### config.mk
export PLATFORM = ihp-sg13g2
export DESIGN_NAME = press_count_scheduler_flat
export DESIGN_NICKNAME = d
export VERILOG_FILES = /design/src/rtl/press_count_pkg.sv /design/src/rtl/axi_stream_if.sv /design/src/rtl/popcount.sv /design/src/rtl/press_count_scheduler.sv /design/src/flat_wrapper.sv
export SDC_FILE = /design/constraint.sdc
export NUM_CORES = 1
export LEC_CHECK = 0
export ABC_AREA = 0
export BUFFER_PORTS_ARGS = -buffer_cell sg13g2_buf_4
export CORE_ASPECT_RATIO = 1.1
export CORE_MARGIN = 20
export CORE_UTILIZATION = 50
export CTS_CLUSTER_SIZE = 5
export DETAILED_ROUTE_END_ITERATION = 12
export PLACE_DENSITY = 0.87
export SLEW_MARGIN = 30
export SYNTH_ARGS = -nofsm -noshare
export SYNTH_HDL_FRONTEND = slang
export SYNTH_HIERARCHICAL = 1
export SYNTH_SLANG_ARGS = --single-unit
### constraint.sdc
create_clock -name clk -period 2.4 [get_ports clk]
set_input_delay 0.48 -clock clk [delete_from_list [all_inputs] [get_ports clk]]
set_output_delay 0.48 -clock clk [all_outputs]
set_load 0.01 [all_outputs]
### src/rtl/press_count_pkg.sv
// Shared types and width helpers for the press-count scheduler slice.
package press_count_pkg;

    typedef enum logic [2:0] {
        IDLE,
        LAUNCH_RREF,
        WAIT_RREF,
        LAUNCH_ENUM,
        COLLECT,
        REPORT
    } press_sched_state_t;

    // A machine can never need more presses than it has variables (COLS-1).
    function automatic int press_weight_w(input int cols);
        return $clog2(cols);
    endfunction

endpackage

### src/rtl/axi_stream_if.sv
// Minimal AXI-stream bundle used for the enumerator's solution stream.
interface axi_stream_if #(
    parameter int DATA_W = 8
);
    logic [DATA_W-1:0] tdata;
    logic              tvalid;
    logic              tready;
    logic              tlast;

    modport master (output tdata, output tvalid, output tlast, input tready);
    modport slave  (input tdata, input tvalid, input tlast, output tready);
endinterface

### src/rtl/popcount.sv
// Combinational population count of an N-bit vector into a W-bit result.
module popcount #(
    parameter int N = 8,
    parameter int W = 4
) (
    input  logic [N-1:0] vec,
    output logic [W-1:0] count
);

    always_comb begin
        count = '0;
        for (int i = 0; i < N; i++) begin
            count = count + W'(vec[i]);
        end
    end

endmodule

### src/rtl/press_count_scheduler.sv
// Per-machine sequencer: job -> RREF -> enumeration -> min-weight result -> running total.
// Optional PRESS_COUNT_STATS_EN adds sol_count and a sticky protocol_err output.
module press_count_scheduler
    import press_count_pkg::*;
#(
    parameter int ROWS    = 16,
    parameter int COLS    = 14,
    parameter int TOTAL_W = 32
) (
    input  logic                             clk,
    input  logic                             rst_n,
    input  logic                             job_valid,
    output logic                             job_ready,
    input  logic [COLS-1:0]                  job_matrix [ROWS],
    input  logic                             job_last,
    output logic                             rref_start,
    output logic [COLS-1:0]                  rref_matrix [ROWS],
    input  logic                             rref_done,
    input  logic                             rref_inconsistent,
    output logic                             enum_start,
    axi_stream_if.slave                      solution_stream,
    output logic                             result_valid,
    input  logic                             result_ready,
    output logic [press_weight_w(COLS)-1:0]  result_weight,
    output logic                             result_none,
    output logic                             total_valid,
    output logic [TOTAL_W-1:0]               total
`ifdef PRESS_COUNT_STATS_EN
    ,
    output logic [COLS-1:0]                  sol_count,
    output logic                             protocol_err
`endif
);

    localparam int VARS     = COLS - 1;
    localparam int WEIGHT_W = press_weight_w(COLS);

    press_sched_state_t state, state_nxt;

    logic                stream_ready;
    logic                last_job;
    logic [VARS-1:0]     beat_vec;
    logic [WEIGHT_W-1:0] beat_w;
    logic [WEIGHT_W-1:0] min_w;
    logic [WEIGHT_W-1:0] min_nxt;
    logic                job_fire;
    logic                done_fire;
    logic                beat_fire;
    logic                result_fire;

    function automatic logic [TOTAL_W-1:0] sat_add(input logic [TOTAL_W-1:0] a,
                                                   input logic [WEIGHT_W-1:0] b);
        logic [TOTAL_W:0] s;
        s = {1'b0, a} + {{(TOTAL_W + 1 - WEIGHT_W){1'b0}}, b};
        return s[TOTAL_W] ? '1 : s[TOTAL_W-1:0];
    endfunction

    // Solution bits beyond the bus width read as zero; bus bits above VARS are dropped.
    assign beat_vec = VARS'(solution_stream.tdata);

    popcount #(
        .N (VARS),
        .W (WEIGHT_W)
    ) u_popcount (
        .vec   (beat_vec),
        .count (beat_w)
    );

    assign solution_stream.tready = stream_ready;

    assign job_fire    = job_valid & job_ready;
    assign done_fire   = rref_done & (state == WAIT_RREF);
    assign beat_fire   = solution_stream.tvalid & stream_ready;
    assign result_fire = result_valid & result_ready;
    assign min_nxt     = (beat_w < min_w) ? beat_w : min_w;

    always_comb begin
        state_nxt = state;
        unique case (state)
            IDLE:        if (job_fire) state_nxt = LAUNCH_RREF;
            LAUNCH_RREF: state_nxt = WAIT_RREF;
            WAIT_RREF:   if (rref_done) state_nxt = rref_inconsistent ? REPORT : LAUNCH_ENUM;
            LAUNCH_ENUM: state_nxt = COLLECT;
            COLLECT:     if (beat_fire && solution_stream.tlast) state_nxt = REPORT;
            REPORT:      if (result_fire) state_nxt = IDLE;
            default:     state_nxt = IDLE;
        endcase
    end

    // Handshake and pulse outputs are registered from the next state so they read 0 in reset.
    always_ff @(posedge clk or negedge rst_n) begin
        if (!rst_n) begin
            state        <= IDLE;
            job_ready    <= 1'b0;
            rref_start   <= 1'b0;
            enum_start   <= 1'b0;
            stream_ready <= 1'b0;
            result_valid <= 1'b0;
        end else begin
            state        <= state_nxt;
            job_ready    <= (state_nxt == IDLE);
            rref_start   <= (state_nxt == LAUNCH_RREF);
            enum_start   <= (state_nxt == LAUNCH_ENUM);
            stream_ready <= (state_nxt == COLLECT);
            result_valid <= (state_nxt == REPORT);
        end
    end

    always_ff @(posedge clk or negedge rst_n) begin
        if (!rst_n) begin
            rref_matrix   <= '{default: '0};
            last_job      <= 1'b0;
            min_w         <= '1;
            result_weight <= '0;
            result_none   <= 1'b0;
            total         <= '0;
            total_valid   <= 1'b0;
        end else begin
            if (job_fire) begin
                rref_matrix <= job_matrix;
                last_job    <= job_last;
                if (total_valid) begin
                    total       <= '0;
                    total_valid <= 1'b0;
                end
            end
            if (done_fire && rref_inconsistent) begin
                result_none   <= 1'b1;
                result_weight <= '0;
            end
            if (state == LAUNCH_ENUM) begin
                min_w       <= '1;
                result_none <= 1'b0;
            end
            // The closing beat's own weight is folded in before the result is captured.
            if (beat_fire) begin
                min_w <= min_nxt;
                if (solution_stream.tlast) result_weight <= min_nxt;
            end
            if (result_fire) begin
                if (!result_none) total <= sat_add(total, result_weight);
                if (last_job) total_valid <= 1'b1;
            end
        end
    end

`ifdef PRESS_COUNT_STATS_EN
    always_ff @(posedge clk or negedge rst_n) begin
        if (!rst_n) begin
            sol_count    <= '0;
            protocol_err <= 1'b0;
        end else begin
            if (state == LAUNCH_ENUM) begin
                sol_count <= '0;
            end else if (beat_fire && (sol_count != '1)) begin
                sol_count <= sol_count + 1'b1;
            end
            if (rref_done && (state != WAIT_RREF)) protocol_err <= 1'b1;
        end
    end
`else
    // Without stats, a stray rref_done is simply dropped and beats are not counted.
`endif

endmodule
### src/flat_wrapper.sv
// flat-port wrapper written by rule: the top's interface ports become plain ports
module press_count_scheduler_flat import press_count_pkg::*;
#(
    parameter int ROWS    = 16,
    parameter int COLS    = 14,
    parameter int TOTAL_W = 32
)
  (clk, rst_n, job_valid, job_ready, job_matrix, job_last, rref_start, rref_matrix, rref_done, rref_inconsistent, enum_start, result_valid, result_ready, result_weight, result_none, total_valid, total, solution_stream_tdata, solution_stream_tvalid, solution_stream_tlast, solution_stream_tready);
  axi_stream_if solution_stream_i ();
  input  logic clk;
  input  logic rst_n;
  input  logic job_valid;
  output logic job_ready;
  input  logic [COLS-1:0] job_matrix[ROWS];
  input  logic job_last;
  output logic rref_start;
  output logic [COLS-1:0] rref_matrix[ROWS];
  input  logic rref_done;
  input  logic rref_inconsistent;
  output logic enum_start;
  output logic result_valid;
  input  logic result_ready;
  output logic [press_weight_w(COLS)-1:0] result_weight;
  output logic result_none;
  output logic total_valid;
  output logic [TOTAL_W-1:0] total;
  input wire logic [$bits(solution_stream_i.tdata)-1:0] solution_stream_tdata;
  input wire logic [$bits(solution_stream_i.tvalid)-1:0] solution_stream_tvalid;
  input wire logic [$bits(solution_stream_i.tlast)-1:0] solution_stream_tlast;
  output wire logic [$bits(solution_stream_i.tready)-1:0] solution_stream_tready;
  assign solution_stream_i.tdata = solution_stream_tdata;
  assign solution_stream_i.tvalid = solution_stream_tvalid;
  assign solution_stream_i.tlast = solution_stream_tlast;
  assign solution_stream_tready = solution_stream_i.tready;
  press_count_scheduler #(.ROWS(ROWS), .COLS(COLS), .TOTAL_W(TOTAL_W)) u_core (.clk(clk), .rst_n(rst_n), .job_valid(job_valid), .job_ready(job_ready), .job_matrix(job_matrix), .job_last(job_last), .rref_start(rref_start), .rref_matrix(rref_matrix), .rref_done(rref_done), .rref_inconsistent(rref_inconsistent), .enum_start(enum_start), .solution_stream(solution_stream_i), .result_valid(result_valid), .result_ready(result_ready), .result_weight(result_weight), .result_none(result_none), .total_valid(total_valid), .total(total));
endmodule
Word level (Yosys, flattened, before mapping)
Index checks and enable logic that the tools add are counted.
{"block": "classes", "reduce_logical": 6, "order_cmp": 1, "n_mux": 22, "add_sub_neg": 8, "n_bitwise": 4, "n_eq_ne": 9}
{"cell": "2-to-1 mux 32 bit", "n": 5}
{"cell": "adder 32 x 4 -> 33 bit", "n": 1}
{"cell": "2-to-1 mux 4 bit", "n": 6}
{"cell": "case mux 3 bit (6 select lines)", "n": 1}
{"cell": "adder 4 x 1 -> 4 bit", "n": 4}
{"cell": "2-to-1 mux 3 bit", "n": 5}
{"cell": "equality test 3 bit, second input constant", "n": 4}
{"cell": "equality test 3 x 2 -> 1 bit, second input constant", "n": 3}
{"cell": "equality test 3 x 1 -> 1 bit, second input constant", "n": 2}
{"cell": "zero test 3 bit", "n": 2}
{"cell": "2-to-1 mux 1 bit", "n": 5}
{"cell": "adder 3 x 1 -> 4 bit", "n": 1}
{"cell": "bitwise AND 1 bit", "n": 4}
{"cell": "< comparator 4 bit", "n": 1}
{"cell": "nonzero test 2 bit", "n": 2}
{"cell": "adder 2 x 1 -> 3 bit", "n": 1}
{"cell": "adder 1 x 1 -> 2 bit", "n": 1}
{"cell": "logical AND 1 bit", "n": 2}
{"block": "word_totals", "ff_bits": 275, "wordCells": 78}

Longest topological paths before layout
Gate-level depths: netlist (run 1).
{"block": "logic_depth", "ltp_word": 11, "mapped_depth": 15, "ltp_nobuf": 14}

Modules after synthesis
The synthesis (run 1) kept the hierarchy.
{"mod": "press_count_scheduler", "seq_area_each_um2": 13471.9, "instances": 1, "area_each_um2": 20471.6, "cells_each": 810}
{"mod": "popcount", "seq_area_each_um2": 0.0, "instances": 1, "area_each_um2": 729.4, "cells_each": 67}

Worst setup path before layout (run 1)
OpenSTA, ideal clock, no wires.
{"block": "synth_path", "path_type": "input -> register", "startpoint": "input solution_stream_tdata[4]", "endpoint": "register u_core.min_w[2]", "stages": 14, "path_buffers": 1, "setup_slack_ps": 169, "arrival_time_ps": 2109, "cell_sequence": "xnor2_1 xnor2_1 nor2_2 mux2_1 nand4_1 xor2_1 xor2_1 nand2_1 a21o_1 o21ai_1 a22oi_1 buf_1 nand2b_1 mux2_1"}
{"block": "synth_via", "elab_chain_len": 7}
{"item": "from (decl)", "line_no": "flat_wrapper.sv:27", "rtl": "input wire logic [$bits(solution_stream_i.tdata)-1:0] solution_stream_tdata;"}
{"item": "adder 4 x 1 -> 4 bit (4 in series)", "line_no": "popcount.sv:13", "rtl": "count = count + W'(vec[i]);"}
{"item": "named net u_core.beat_w[1]", "line_no": "press_count_scheduler.sv:43", "rtl": "logic [WEIGHT_W-1:0] beat_w;"}
{"item": "< comparator 4 bit", "line_no": "press_count_scheduler.sv:75", "rtl": "assign min_nxt = (beat_w < min_w) ? beat_w : min_w;"}
{"item": "2-to-1 mux 4 bit", "line_no": "press_count_scheduler.sv:75"}
{"item": "2-to-1 mux 4 bit", "line_no": "press_count_scheduler.sv:136", "rtl": "if (beat_fire) begin"}
{"item": "to (signal assigned)", "line_no": "press_count_scheduler.sv:137", "rtl": "min_w <= min_nxt;"}
{"item": "to (decl)", "line_no": "press_count_scheduler.sv:44", "rtl": "logic [WEIGHT_W-1:0] min_w;"}
The timed path passes the listed nets, and every way through them passes these cells.
A chain may end at the register's enable or synchronous reset.

Worst setup path in the final report (run 1)
{"block": "layout_path", "startpoint": "input solution_stream_tdata[2]", "endpoint": "register u_core.min_w[1]"}
{"block": "layout_via", "elab_chain_len": 9}
{"item": "adder 2 x 1 -> 3 bit", "line_no": "popcount.sv:13"}
{"item": "adder 3 x 1 -> 4 bit", "line_no": "popcount.sv:13"}
{"item": "adder 4 x 1 -> 4 bit (4 in series)", "line_no": "popcount.sv:13"}
{"item": "named net u_core.beat_w[2]", "line_no": "press_count_scheduler.sv:43"}
{"item": "< comparator 4 bit", "line_no": "press_count_scheduler.sv:75"}
{"item": "2-to-1 mux 4 bit", "line_no": "press_count_scheduler.sv:75"}
{"item": "2-to-1 mux 4 bit", "line_no": "press_count_scheduler.sv:136"}
The timed path passes the listed nets, and every way through them passes these cells.

==> flow_summary_export.csv, run 1 <==
group,metric,value,unit
status,status,"finished clean",
finish,antennaDiodeCount,0,
sta,drv_fanout,0,
pwr,p_leak,977,nW
placement,routabilityCongestion,0.633,
worst_setup_path,cp.arrival,2300,ps
die,boundaryPins,508,
logic_synthesis,synth_seq_cells,275,
sta,maxSlewViolCount,0,
finish,drive_above_1_share,38.7,%
worst_setup_path,rr_worst_depth,6,
die,dieArea,0.0605,mm^2
logic_synthesis,synth.avg_cell_area,24.2,um^2
clocking,cts_hold_buf,0,
worst_setup_path,path_class,"in2reg",
detailed_routing,drc,0,
min_path,min-delay-start,"u_core/rref_matrix[133]$_DFFE_PN0P_",
clocking,cts.htree.levels,3,
sta,tightestPinTransition,469,ps
detailed_routing,drt_pass1_iterations,4,
detailed_routing,vias_per_cell,6.07,
die,core_area,0.0415,mm^2
die,die_h,256,um
worst_setup_path,worstPathRequired,2600,ps
sta,holdWs,317,ps
sta,fin_skew,9.63,ps
placement,placed_area,0.0290,mm^2
die,tap_cells,0,
logic_synthesis,synth_area,0.0212,mm^2
sta,relSlewSlack,81.3,%
placement,portBuffers,507,
grt,grt_usage,12.7,%
detailed_routing,vias,9252,
logic_synthesis,yosysWarnings,5,
pwr,finalPower,20.8,mW
grt,grt_pass1_wl,84.8,mm
worst_setup_path,cp-end-kind,"flop",
die,die_x,236,um
clocking,clk_latency,330,ps
grt,antenna_found_initial,0,
min_path,hold_depth,1,
min_path,min_to,"u_core/rref_matrix[133]$_DFFE_PN0P_",
worst_setup_path,r2r_start,"u_core/total[15]$_DFF_PN0_",
placement,hpwl,45.7,mm
finish,fin_area,0.0318,mm^2
sta,fin_crit_sh,87.2,%
logic_synthesis,yosysUniqueCellTypes,38,
pwr,p_per_area,656,mW/mm^2
clocking,postCtsSetupRepairBufs,0,
pwr,irDropWorstVdd,7250,uV
finish,final_util,76.6,%
worst_setup_path,reg2reg_to,"u_core/total[30]$_DFF_PN0_",
sta,final_hold_viol_count,0,
logic_synthesis,netlist_top_cells_area,"dfrbpq_1, mux2_1, o21ai_1",
clocking,cts_inserted_buffers,64,
clocking,clock_path_buffers,3,
worst_setup_path,r2r_slack,750,ps
grt,gr-total-overflow,0,
clocking,cts.sinks,275,
clocking,cts_root_buffer,"buf_8",
detailed_routing,drt_wl_total,59.5,mm
logic_synthesis,netlist_instances,877,
finish,area_delta_synth_final,49.9,%
min_path,hold_path_class,"reg2reg",
detailed_routing,drt_iter0_drc,531,
clocking,clk_pin_slew,20,ps
worst_setup_path,path_max_fanout,4,
sta,rsz0062_at_grt,"false",
detailed_routing,ant_nets,0,
placement,post-place-ws,-11.1,ps
job,maxCapViolCount,0,
worst_setup_path,start_kind,"input port",
clocking,cts_tree,"done",
clocking,ctsResizeCount,0,
die,initial_core_util,51.1,%
die,row_count,56,
sta,worst_slack,307,ps
detailed_routing,wl_per_cell,39.1,um
logic_synthesis,yosysTopAreaCell,"dfrbpq_1",
logic_synthesis,ys_seq_area_share,63.5,%
finish,fin_nets,1765,
logic_synthesis,synth_flop_cell,"dfrbpq_1",
sta,finalSetupViolCount,0,
sta,min_period,2090,ps
logic_synthesis,yosysTopAreaCellShare,63.5,%
grt,grt_max_degree,9,
sta,clock.fmax,478,MHz
grt,grt_pass1_vias,9835,
stage by stage:
step	instances	TNS (ps)
2_1_floorplan	902	0
3_3_place_gp	1458	0
3_5_place_dp	1458	-18.7
4_1_cts	1523	0
5_1_grt	1523	0
6_report	1523	0
cells by family (layout without fill, tap and decap cells):
kind of cell    Yosys count  count (layout)  share of synthesized area [%]
flops                   275             275                           63.5
simple gates            191             191                           8.28
mux                     234             234                           20.0
buf+inv                  75             696                           2.94
other cells               1              26                         0.0342
compound gates           80              80                           3.73
xor+xnor                 21              21                           1.44
registers in the layout, indices dropped and copies added, names as in the netlist:
register and count:
u_core/job_ready 1, u_core/total 32, u_core/result_weight 4, u_core/last_job 1, u_core/min_w 4, u_core/result_valid 1
u_core/total_valid 1, u_core/state 3, u_core/rref_matrix 224, u_core/solution_stream.tready 1, u_core/rref_start 1, u_core/enum_start 1
u_core/result_none 1
per-layer routing:
metal	vias to the layer above	track usage [%]	wire length, um
Metal5	-	0	0
Metal4	0	0.294	1280
Metal3	175	19.7	26300
Metal2	4494	32.0	31900
Metal1	4583	-	-
worst max-delay path: stages:
cell	delay, ps
buf_4	70
xnor2_1	100
xnor2_1	180
buf_1	140
xor2_1	120
a21oi_1	60
nor3_2	130
nand3_1	120
a21oi_2	110
xnor2_1	80
inv_1	80
o21ai_1	70
a22oi_1	210
nand2b_1	200
mux2_1	170
synthesized netlist by cell type, types with 4 or more instances:
cell type  number
o21ai_1        36
nand2_1        38
or2_1           5
and3_1          5
a221oi_1        6
buf_8           5
dfrbpq_1      275
nor2_1         35
and4_1          4
a22oi_1         9
xor2_1          6
a21oi_1        25
nand3_1        28
nor3_2          4
nand4_1        11
xnor2_1        15
buf_1          42
mux2_1        233
nor3_1         15
buf_2           6
and2_1         12
nand2b_1       12
inv_1          19
nor2b_1         9
area by class of cell:
cell class,count,area [um^2]
flip-flops and latches,275,13500
multi-input cells,526,7100
tie cells,26,189
inverters,19,103
repair buffers,612,8160
fillers,1413,9680
clock buffers,65,2750
cells in the final DEF, fill, tap and decap left out, drive strengths merged:
cell type  count
buf          677
dfrbpq       275
mux2         234
nand2         39
o21ai         36
nor2          36
nand3         28
tielo         26
a21oi         26
inv           19
nor3          19
xnor2         15
nand2b        13
and2          12
nand4         11
a22oi          9
nor2b          9
a221oi         6
xor2           6
or2            6
and3           5
and4           4
a21o           3
nand3b         3
nor4           3
or4            2
or3            1
worst max path at each step:
stage | start | to | slack (ps) | cells past startpoint
after floorplan | solution_stream_tdata[4] | u_core/min_w[2]$_DFFE_PN1P_ | 170 | 14
after global routing | solution_stream_tdata[4] | u_core/min_w[0]$_DFFE_PN1P_ | 200 | 15
final | solution_stream_tdata[2] | u_core/min_w[1]$_DFFE_PN1P_ | 310 | 15
after detailed placement | solution_stream_tdata[4] | u_core/min_w[0]$_DFFE_PN1P_ | -10 | 14
after global placement | solution_stream_tdata[4] | u_core/min_w[2]$_DFFE_PN1P_ | 60 | 15
after CTS | solution_stream_tdata[4] | u_core/min_w[2]$_DFFE_PN1P_ | 340 | 14
where the power goes:
part	switching [mW]	internal, mW
logic	2.25	3.46
clock network	1.59	3.63
registers	0.904	8.99
Power figures use the tool's default switching activity.
==> inputs of run 2 (changes only) <==
--- a/config.mk
+++ b/config.mk
@@ -7,3 +7,3 @@
 export LEC_CHECK = 0
-export ABC_AREA = 0
+export ABC_AREA = 1
 export BUFFER_PORTS_ARGS = -buffer_cell sg13g2_buf_4
@@ -11,6 +11,6 @@
 export CORE_MARGIN = 20
-export CORE_UTILIZATION = 50
+export CORE_UTILIZATION = 49
 export CTS_CLUSTER_SIZE = 5
 export DETAILED_ROUTE_END_ITERATION = 12
-export PLACE_DENSITY = 0.87
+export PLACE_DENSITY = 0.86
 export SLEW_MARGIN = 30
==> constraint.sdc (replaced) <==
create_clock -name clk -period 2.4 [get_ports clk]
set_input_delay 0.36 -clock clk [delete_from_list [all_inputs] [get_ports clk]]
set_output_delay 0.36 -clock clk [all_outputs]
set_load 0.01 [all_outputs]
==> run 2 against run 1 <==
Compared with the run above: wire length rose by 6.2%; final cell count rose by 1.3%; final area fell by 0.22%; clock skew rose by 2.8 ps; synthesized cell count did not move; non-clock buffer count rose by 17; largest cell class unchanged; worst setup slack got worse by 240 ps; sequential power rose by 5%; core utilization fell by 0.35 points; die area rose by 0.41%.
==> flow_summary_export.csv, run 2 <==
group,metric,value,unit
grt,grt_max_degree,9,
clocking,clk_latency,330,ps
clocking,cts_root_buffer,"buf_8",
job,maxCapViolCount,0,
die,dieArea,0.0607,mm^2
min_path,hold_depth,3,
worst_setup_path,cp-end-kind,"flop",
finish,drive_above_1_share,39.3,%
finish,multi_input_area,0.00677,mm^2
clocking,cts.htree.levels,3,
die,boundaryPins,508,
clocking,cts.sinks,275,
worst_setup_path,r2r_slack,70,ps
sta,relSlewSlack,85.4,%
min_path,min_to,"u_core/last_job$_DFFE_PN0P_",
pwr,irDropWorstVdd,10300,uV
detailed_routing,dr_wl_metal3,26.8,mm
status,status,"finished clean",
die,tap_cells,0,
finish,final_cells,1543,
logic_synthesis,synth.top_cells.by_count,"dfrbpq_1, mux2_1, nand2_1",
worst_setup_path,worstPathRequired,2600,ps
grt,grt_usage,13.1,%
finish,fin_area,0.0317,mm^2
detailed_routing,ant_nets,0,
logic_synthesis,synth.avg_cell_area,23.8,um^2
logic_synthesis,synth_flop_cell,"dfrbpq_1",
detailed_routing,vias_per_cell,6.10,
logic_synthesis,yosysWarnings,5,
logic_synthesis,yosysUniqueCellTypes,30,
finish,seq_area,0.0135,mm^2
detailed_routing,routed-wl-metal4,1.68,mm
detailed_routing,wl_metal2,34.6,mm
placement,hpwl,46.9,mm
finish,area_delta_synth_final,51.8,%
min_path,hold_path_class,"in2reg",
sta,fin_skew,12.5,ps
die,core_area,0.0416,mm^2
sta,rsz0062_at_grt,"true",
sta,finalSetupViolCount,0,
min_path,min-delay-start,"job_last",
grt,gr-total-overflow,0,
logic_synthesis,synth_seq_cells,275,
clocking,clock_path_buffers,3,
sta,clock.fmax,429,MHz
worst_setup_path,path_max_fanout,4,
worst_setup_path,start_kind,"flop",
sta,worst_slack,68.6,ps
logic_synthesis,ys_seq_area_share,64.5,%
pwr,p_leak,996,nW
logic_synthesis,synth_area,0.0209,mm^2
placement,portBuffers,507,
worst_setup_path,path_class,"reg2reg",
die,row_count,56,
pwr,p_per_area,699,mW/mm^2
placement,dp.cells,1457,
detailed_routing,drt_iter0_drc,602,
clocking,clk_pin_slew,20,ps
logic_synthesis,netlist_instances,877,
finish,largest_register,"u_core/rref_matrix",
logic_synthesis,netlist_top_cells_area,"dfrbpq_1, mux2_1, nand2_1",
finish,fillers,1416,
worst_setup_path,cp.arrival,2540,ps
worst_setup_path,reg2reg_to,"u_core/total[28]$_DFF_PN0_",
logic_synthesis,yosysTopAreaCellShare,64.5,%
sta,maxSlewViolCount,0,
worst_setup_path,r2r_start,"u_core/total[0]$_DFF_PN0_",
detailed_routing,drc,0,
finish,mostFrequentLayoutCell,"buf_4",
detailed_routing,drt_pass1_iterations,5,
placement,post-place-ws,-28.6,ps
sta,fin_crit_sh,97.1,%
die,die_h,257,um
sta,drv_fanout,0,
detailed_routing,vias,9408,
finish,largest_reg_flops,224,
clocking,cts_tree,"done",
clocking,cts_inserted_buffers,64,
grt,antenna_found_initial,0,
placement,placed_area,0.0287,mm^2
placement,routabilityCongestion,0.535,
sta,tightestPinTransition,366,ps
detailed_routing,drt_wl_total,63.2,mm
detailed_routing,wl_per_cell,40.9,um
die,initial_core_util,50.2,%
finish,fin_nets,1785,
grt,grt_pass1_vias,9607,
die,die_x,237,um
finish,most-common-layout-cells,"buf_4, dfrbpq_1, mux2_1, buf_1, nand2_1",
sta,final_hold_viol_count,0,
logic_synthesis,yosysTopAreaCell,"dfrbpq_1",
sta,min_period,2330,ps
finish,antennaDiodeCount,0,
finish,reg_top3,"u_core/rref_matrix (224), u_core/total (32)",
logic_synthesis,post-synth-top-count-cell,"dfrbpq_1",
grt,grt_pass1_wl,87.6,mm
worst_setup_path,rr_worst_depth,17,
run 2: cell count changes after synthesis, moves of 13 or more:
cell     change
a21oi_1     -13
inv_1       +36
nor2_1      -16
nand2_1     +55
o21ai_1     -16
a22oi_1     +21
run 2: power breakdown:
part	switching, mW	internal (mW)
logic	2.75	3.81
registers	1.06	9.29
clock network	1.61	3.63
total	5.43	16.7
run 2: final cells by class:
cell class / count / area share [%]
Sequential cell: 275 / 42.5
Timing Repair Buffer: 629 / 26.2
Multi-Input combinational cell: 507 / 21.4
Clock buffer: 65 / 8.68
Inverter: 56 / 0.967
Tie cell: 11 / 0.252
run 2: worst max-delay path by stage:
stage / depth (start not counted) / start / slack, ps / end
final: 17 / u_core/total[0]$_DFF_PN0_ / 70 / u_core/total[28]$_DFF_PN0_
after CTS: 19 / u_core/total[0]$_DFF_PN0_ / 9 / u_core/total[12]$_DFF_PN0_
after floorplan: 19 / u_core/total[0]$_DFF_PN0_ / 180 / u_core/total[30]$_DFF_PN0_
after global placement: 19 / u_core/total[0]$_DFF_PN0_ / 120 / u_core/total[30]$_DFF_PN0_
after detailed placement: 25 / solution_stream_tdata[4] / -30 / u_core/result_weight[1]$_DFF_PN0_
after global routing: 17 / u_core/total[0]$_DFF_PN0_ / -100 / u_core/total[28]$_DFF_PN0_
run 2: repair_timing:
item | CTS | global route
hold buffers | 0 | 0
resized for setup | 0 | 14
setup endpoints to repair | 24 | 32
pin swaps | 1 | 11
setup buffers | 1 | 20
run 2: logic make-up after synthesis:
logic type | synth area share [%]
XOR/XNOR | 2.29
buffers and inverters | 3.02
flip-flops | 64.5
AND/OR/NAND/NOR | 7.37
AO/OA/AOI/OAI | 3.29
multiplexers | 19.5
other | 0.0348
run 2: worst max-delay path: stages (launching register included):
cell	delay, ps
dfrbpq_2	190
nand2_2	70
o21ai_1	170
nand2_2	80
nand3_1	60
nand4_1	140
nor3_2	140
nand4_1	200
nor3_2	140
nand3_1	210
nor3_2	150
nand3_1	190
nor2_1	90
nand2_1	70
nor2_2	100
nand3_1	90
nand3_1	60
nand2_1	50
run 2: metal layers:
layer   vias up  share of wire, %  track usage, %
Metal1     4575                 -               -
Metal3      229                42            19.6
Metal5        -             0.022               0
Metal2     4602                55            34.0
Metal4        2               2.7           0.314
run 2: per-stage QoR:
stage	total power, mW	hold WS, ps	setup TNS, ps	util (%)
after global routing	22.9	186	-1820	76.3
after CTS	22.1	193	0	75.8
after detailed placement	16.6	299	-295	69.2
after global placement	16.5	283	0	69.2
final	22.2	208	0	76.3
after floorplan	12.7	271	0	-
==> inputs of run 3 (changes only) <==
- CELL_PAD_IN_SITES_DETAIL_PLACEMENT: unset -> 1
- CELL_PAD_IN_SITES_GLOBAL_PLACEMENT: unset -> 2
- CORE_UTILIZATION: 49 -> 36
- PLACE_DENSITY: 0.86 -> 0.92
- clock period: 2.4 -> 2.7 ns (I/O delays scaled with it)
==> run 3 against run 2 <==
Compared with the run above: clock power decreased by 11%; via count decreased by 5.7%; die area increased by 30%; global-route usage decreased by 3.0 points.
==> flow_summary_export.csv, run 3 (same netlist as run 2, synthesis figures left out) <==
group,metric,value,unit
worst_setup_path,cp-end-kind,"flop",
worst_setup_path,r2r_start,"u_core/result_weight[1]$_DFF_PN0_",
finish,seq_area,0.0135,mm^2
detailed_routing,drt_iter0_drc,315,
detailed_routing,vias_per_cell,5.79,
worst_setup_path,crit_slowest_cell,"dfrbpq_1",
finish,final_util,55.1,%
clocking,cts_tree,"done",
clocking,clk_pin_slew,20,ps
die,core_area,0.0572,mm^2
die,boundaryPins,508,
worst_setup_path,start_kind,"flop",
grt,grt_pass1_vias,9665,
grt,gr-total-overflow,0,
pwr,p_per_area,619,mW/mm^2
worst_setup_path,r2r_slack,240,ps
clocking,cts_hold_buf,0,
min_path,hold_path_class,"in2reg",
finish,area_delta_synth_final,51.1,%
sta,finalSetupViolCount,0,
die,initial_core_util,36.5,%
finish,antennaDiodeCount,0,
clocking,cts_root_buffer,"buf_8",
placement,hpwl,50.9,mm
job,maxCapViolCount,0,
clocking,cts.sinks,275,
sta,final_hold_viol_count,0,
pwr,p_leak,1780,nW
die,tap_cells,0,
finish,largest_reg_flops,224,
die,die_h,293,um
worst_setup_path,path_class,"reg2reg",
clocking,cts.htree.levels,3,
worst_setup_path,startpoint,"u_core/result_weight[1]$_DFF_PN0_",
finish,fin_nets,1773,
sta,drv_fanout,0,
detailed_routing,drt_wl_total,62.3,mm
clocking,clock_path_buffers,3,
detailed_routing,wl_per_cell,40.7,um
min_path,min-delay-start,"solution_stream_tlast",
sta,tightestPinTransition,368,ps
finish,most-common-layout-cells,"buf_4, dfrbpq_1, mux2_1, buf_1, nand2_1",
sta,relSlewSlack,85.3,%
sta,worst_slack,238,ps
die,dieArea,0.0789,mm^2
finish,fillers,3393,
placement,portBuffers,507,
sta,maxSlewViolCount,0,
finish,final_cells,1531,
placement,post-place-ws,65.7,ps
sta,fin_setup_tns,0,ps
finish,mostFrequentLayoutCell,"buf_4",
pwr,irDropWorstVdd,10600,uV
sta,clock.fmax,406,MHz
sta,fin_skew,7.09,ps
finish,largest_register,"u_core/rref_matrix",
worst_setup_path,max_stage_delay,230,ps
finish,multi_input_area,0.00677,mm^2
worst_setup_path,worstPathRequired,2900,ps
detailed_routing,ant_nets,0,
die,die_x,270,um
worst_setup_path,path_max_fanout,4,
sta,fin_crit_sh,91.2,%
die,row_count,66,
grt,antenna_found_initial,0,
finish,drive_above_1_share,39.3,%
placement,dp.cells,1457,
clocking,cts_inserted_buffers,64,
detailed_routing,vias,8871,
sta,min_period,2460,ps
worst_setup_path,path_cells,"nor2_1, o21ai_1, nand2_2, nand3_1, nand4_1, buf_2, nor3_2, buf_1, nand4_1, nor3_2, nand3_1, nor3_2, nand3_1, nor3_2, nand3_1, nand2_1, nand2_1, a21oi_2",
detailed_routing,drc,0,
status,status,"finished clean",
placement,routabilityCongestion,0.637,
grt,grt_pass1_wl,88.0,mm
worst_setup_path,endpoint,"u_core/total[27]$_DFF_PN0_",
grt,grt_usage,10.1,%
detailed_routing,drt_pass1_iterations,4,
worst_setup_path,cp.arrival,2670,ps
worst_setup_path,rr_worst_depth,18,
grt,grt_max_degree,9,
clocking,clk_latency,330,ps
worst_setup_path,reg2reg_to,"u_core/total[27]$_DFF_PN0_",
finish,reg_top3,"u_core/rref_matrix (224), u_core/total (32)",
-- run 3: where the power goes --
group,switching (mW),internal [mW],total [mW]
clock,1.42,3.23,4.65
combinational,2.38,3.37,5.75
sequential,0.890,8.25,9.14
total,4.69,14.9,19.5
-- run 3: area by class of cell --
cell class	count	share of cell area, %
clock buffers	65	8.72
flip-flops and latches	275	42.7
multi-input cells	507	21.5
inverters	56	0.972
tie cells	11	0.253
repair buffers	617	25.9
-- run 3: worst min path at each step --
| stage | to | depth (start not counted) |
|---|---|---|
| 3_3_place_gp | u_core/last_job$_DFFE_PN0P_ | 2 |
| 3_5_place_dp | u_core/rref_matrix[26]$_DFFE_PN0P_ | 1 |
| 6_report | u_core/result_weight[1]$_DFF_PN0_ | 2 |
| 5_1_grt | u_core/result_weight[1]$_DFF_PN0_ | 2 |
| 4_1_cts | u_core/result_weight[1]$_DFF_PN0_ | 2 |
| 2_1_floorplan | u_core/last_job$_DFFE_PN0P_ | 2 |
-- run 3: worst max-delay path, delay by kind of cell, from the launching register on --
kind	cells	cell delay [ps]
and+or+nand+nor	14	1660
buffers and inverters	2	220
DFF	1	230
AOI/OAI and AO/OA	2	240
-- run 3: what timing repair did --
item	CTS	global route
setup buffers	0	9
endpoints found under the setup margin	0	28
gates resized for setup	0	1
-- run 3: metrics by stage --
stage / power [mW] / cell area (um^2) / hold WS, ps
CTS: 19.6 / 31500 / 187
global placement: 14.7 / 28700 / 296
floorplan: 11.3 / 21000 / 271
finish: 19.5 / 31600 / 234
detailed placement: 14.9 / 28700 / 312
global route: 20.2 / 31600 / 184
-- run 3: layer usage --
layer,routed length [um],global-route usage [%]
Metal3,29300,16.8
Metal5,0,0
Metal4,430,0
Metal2,32600,24.5
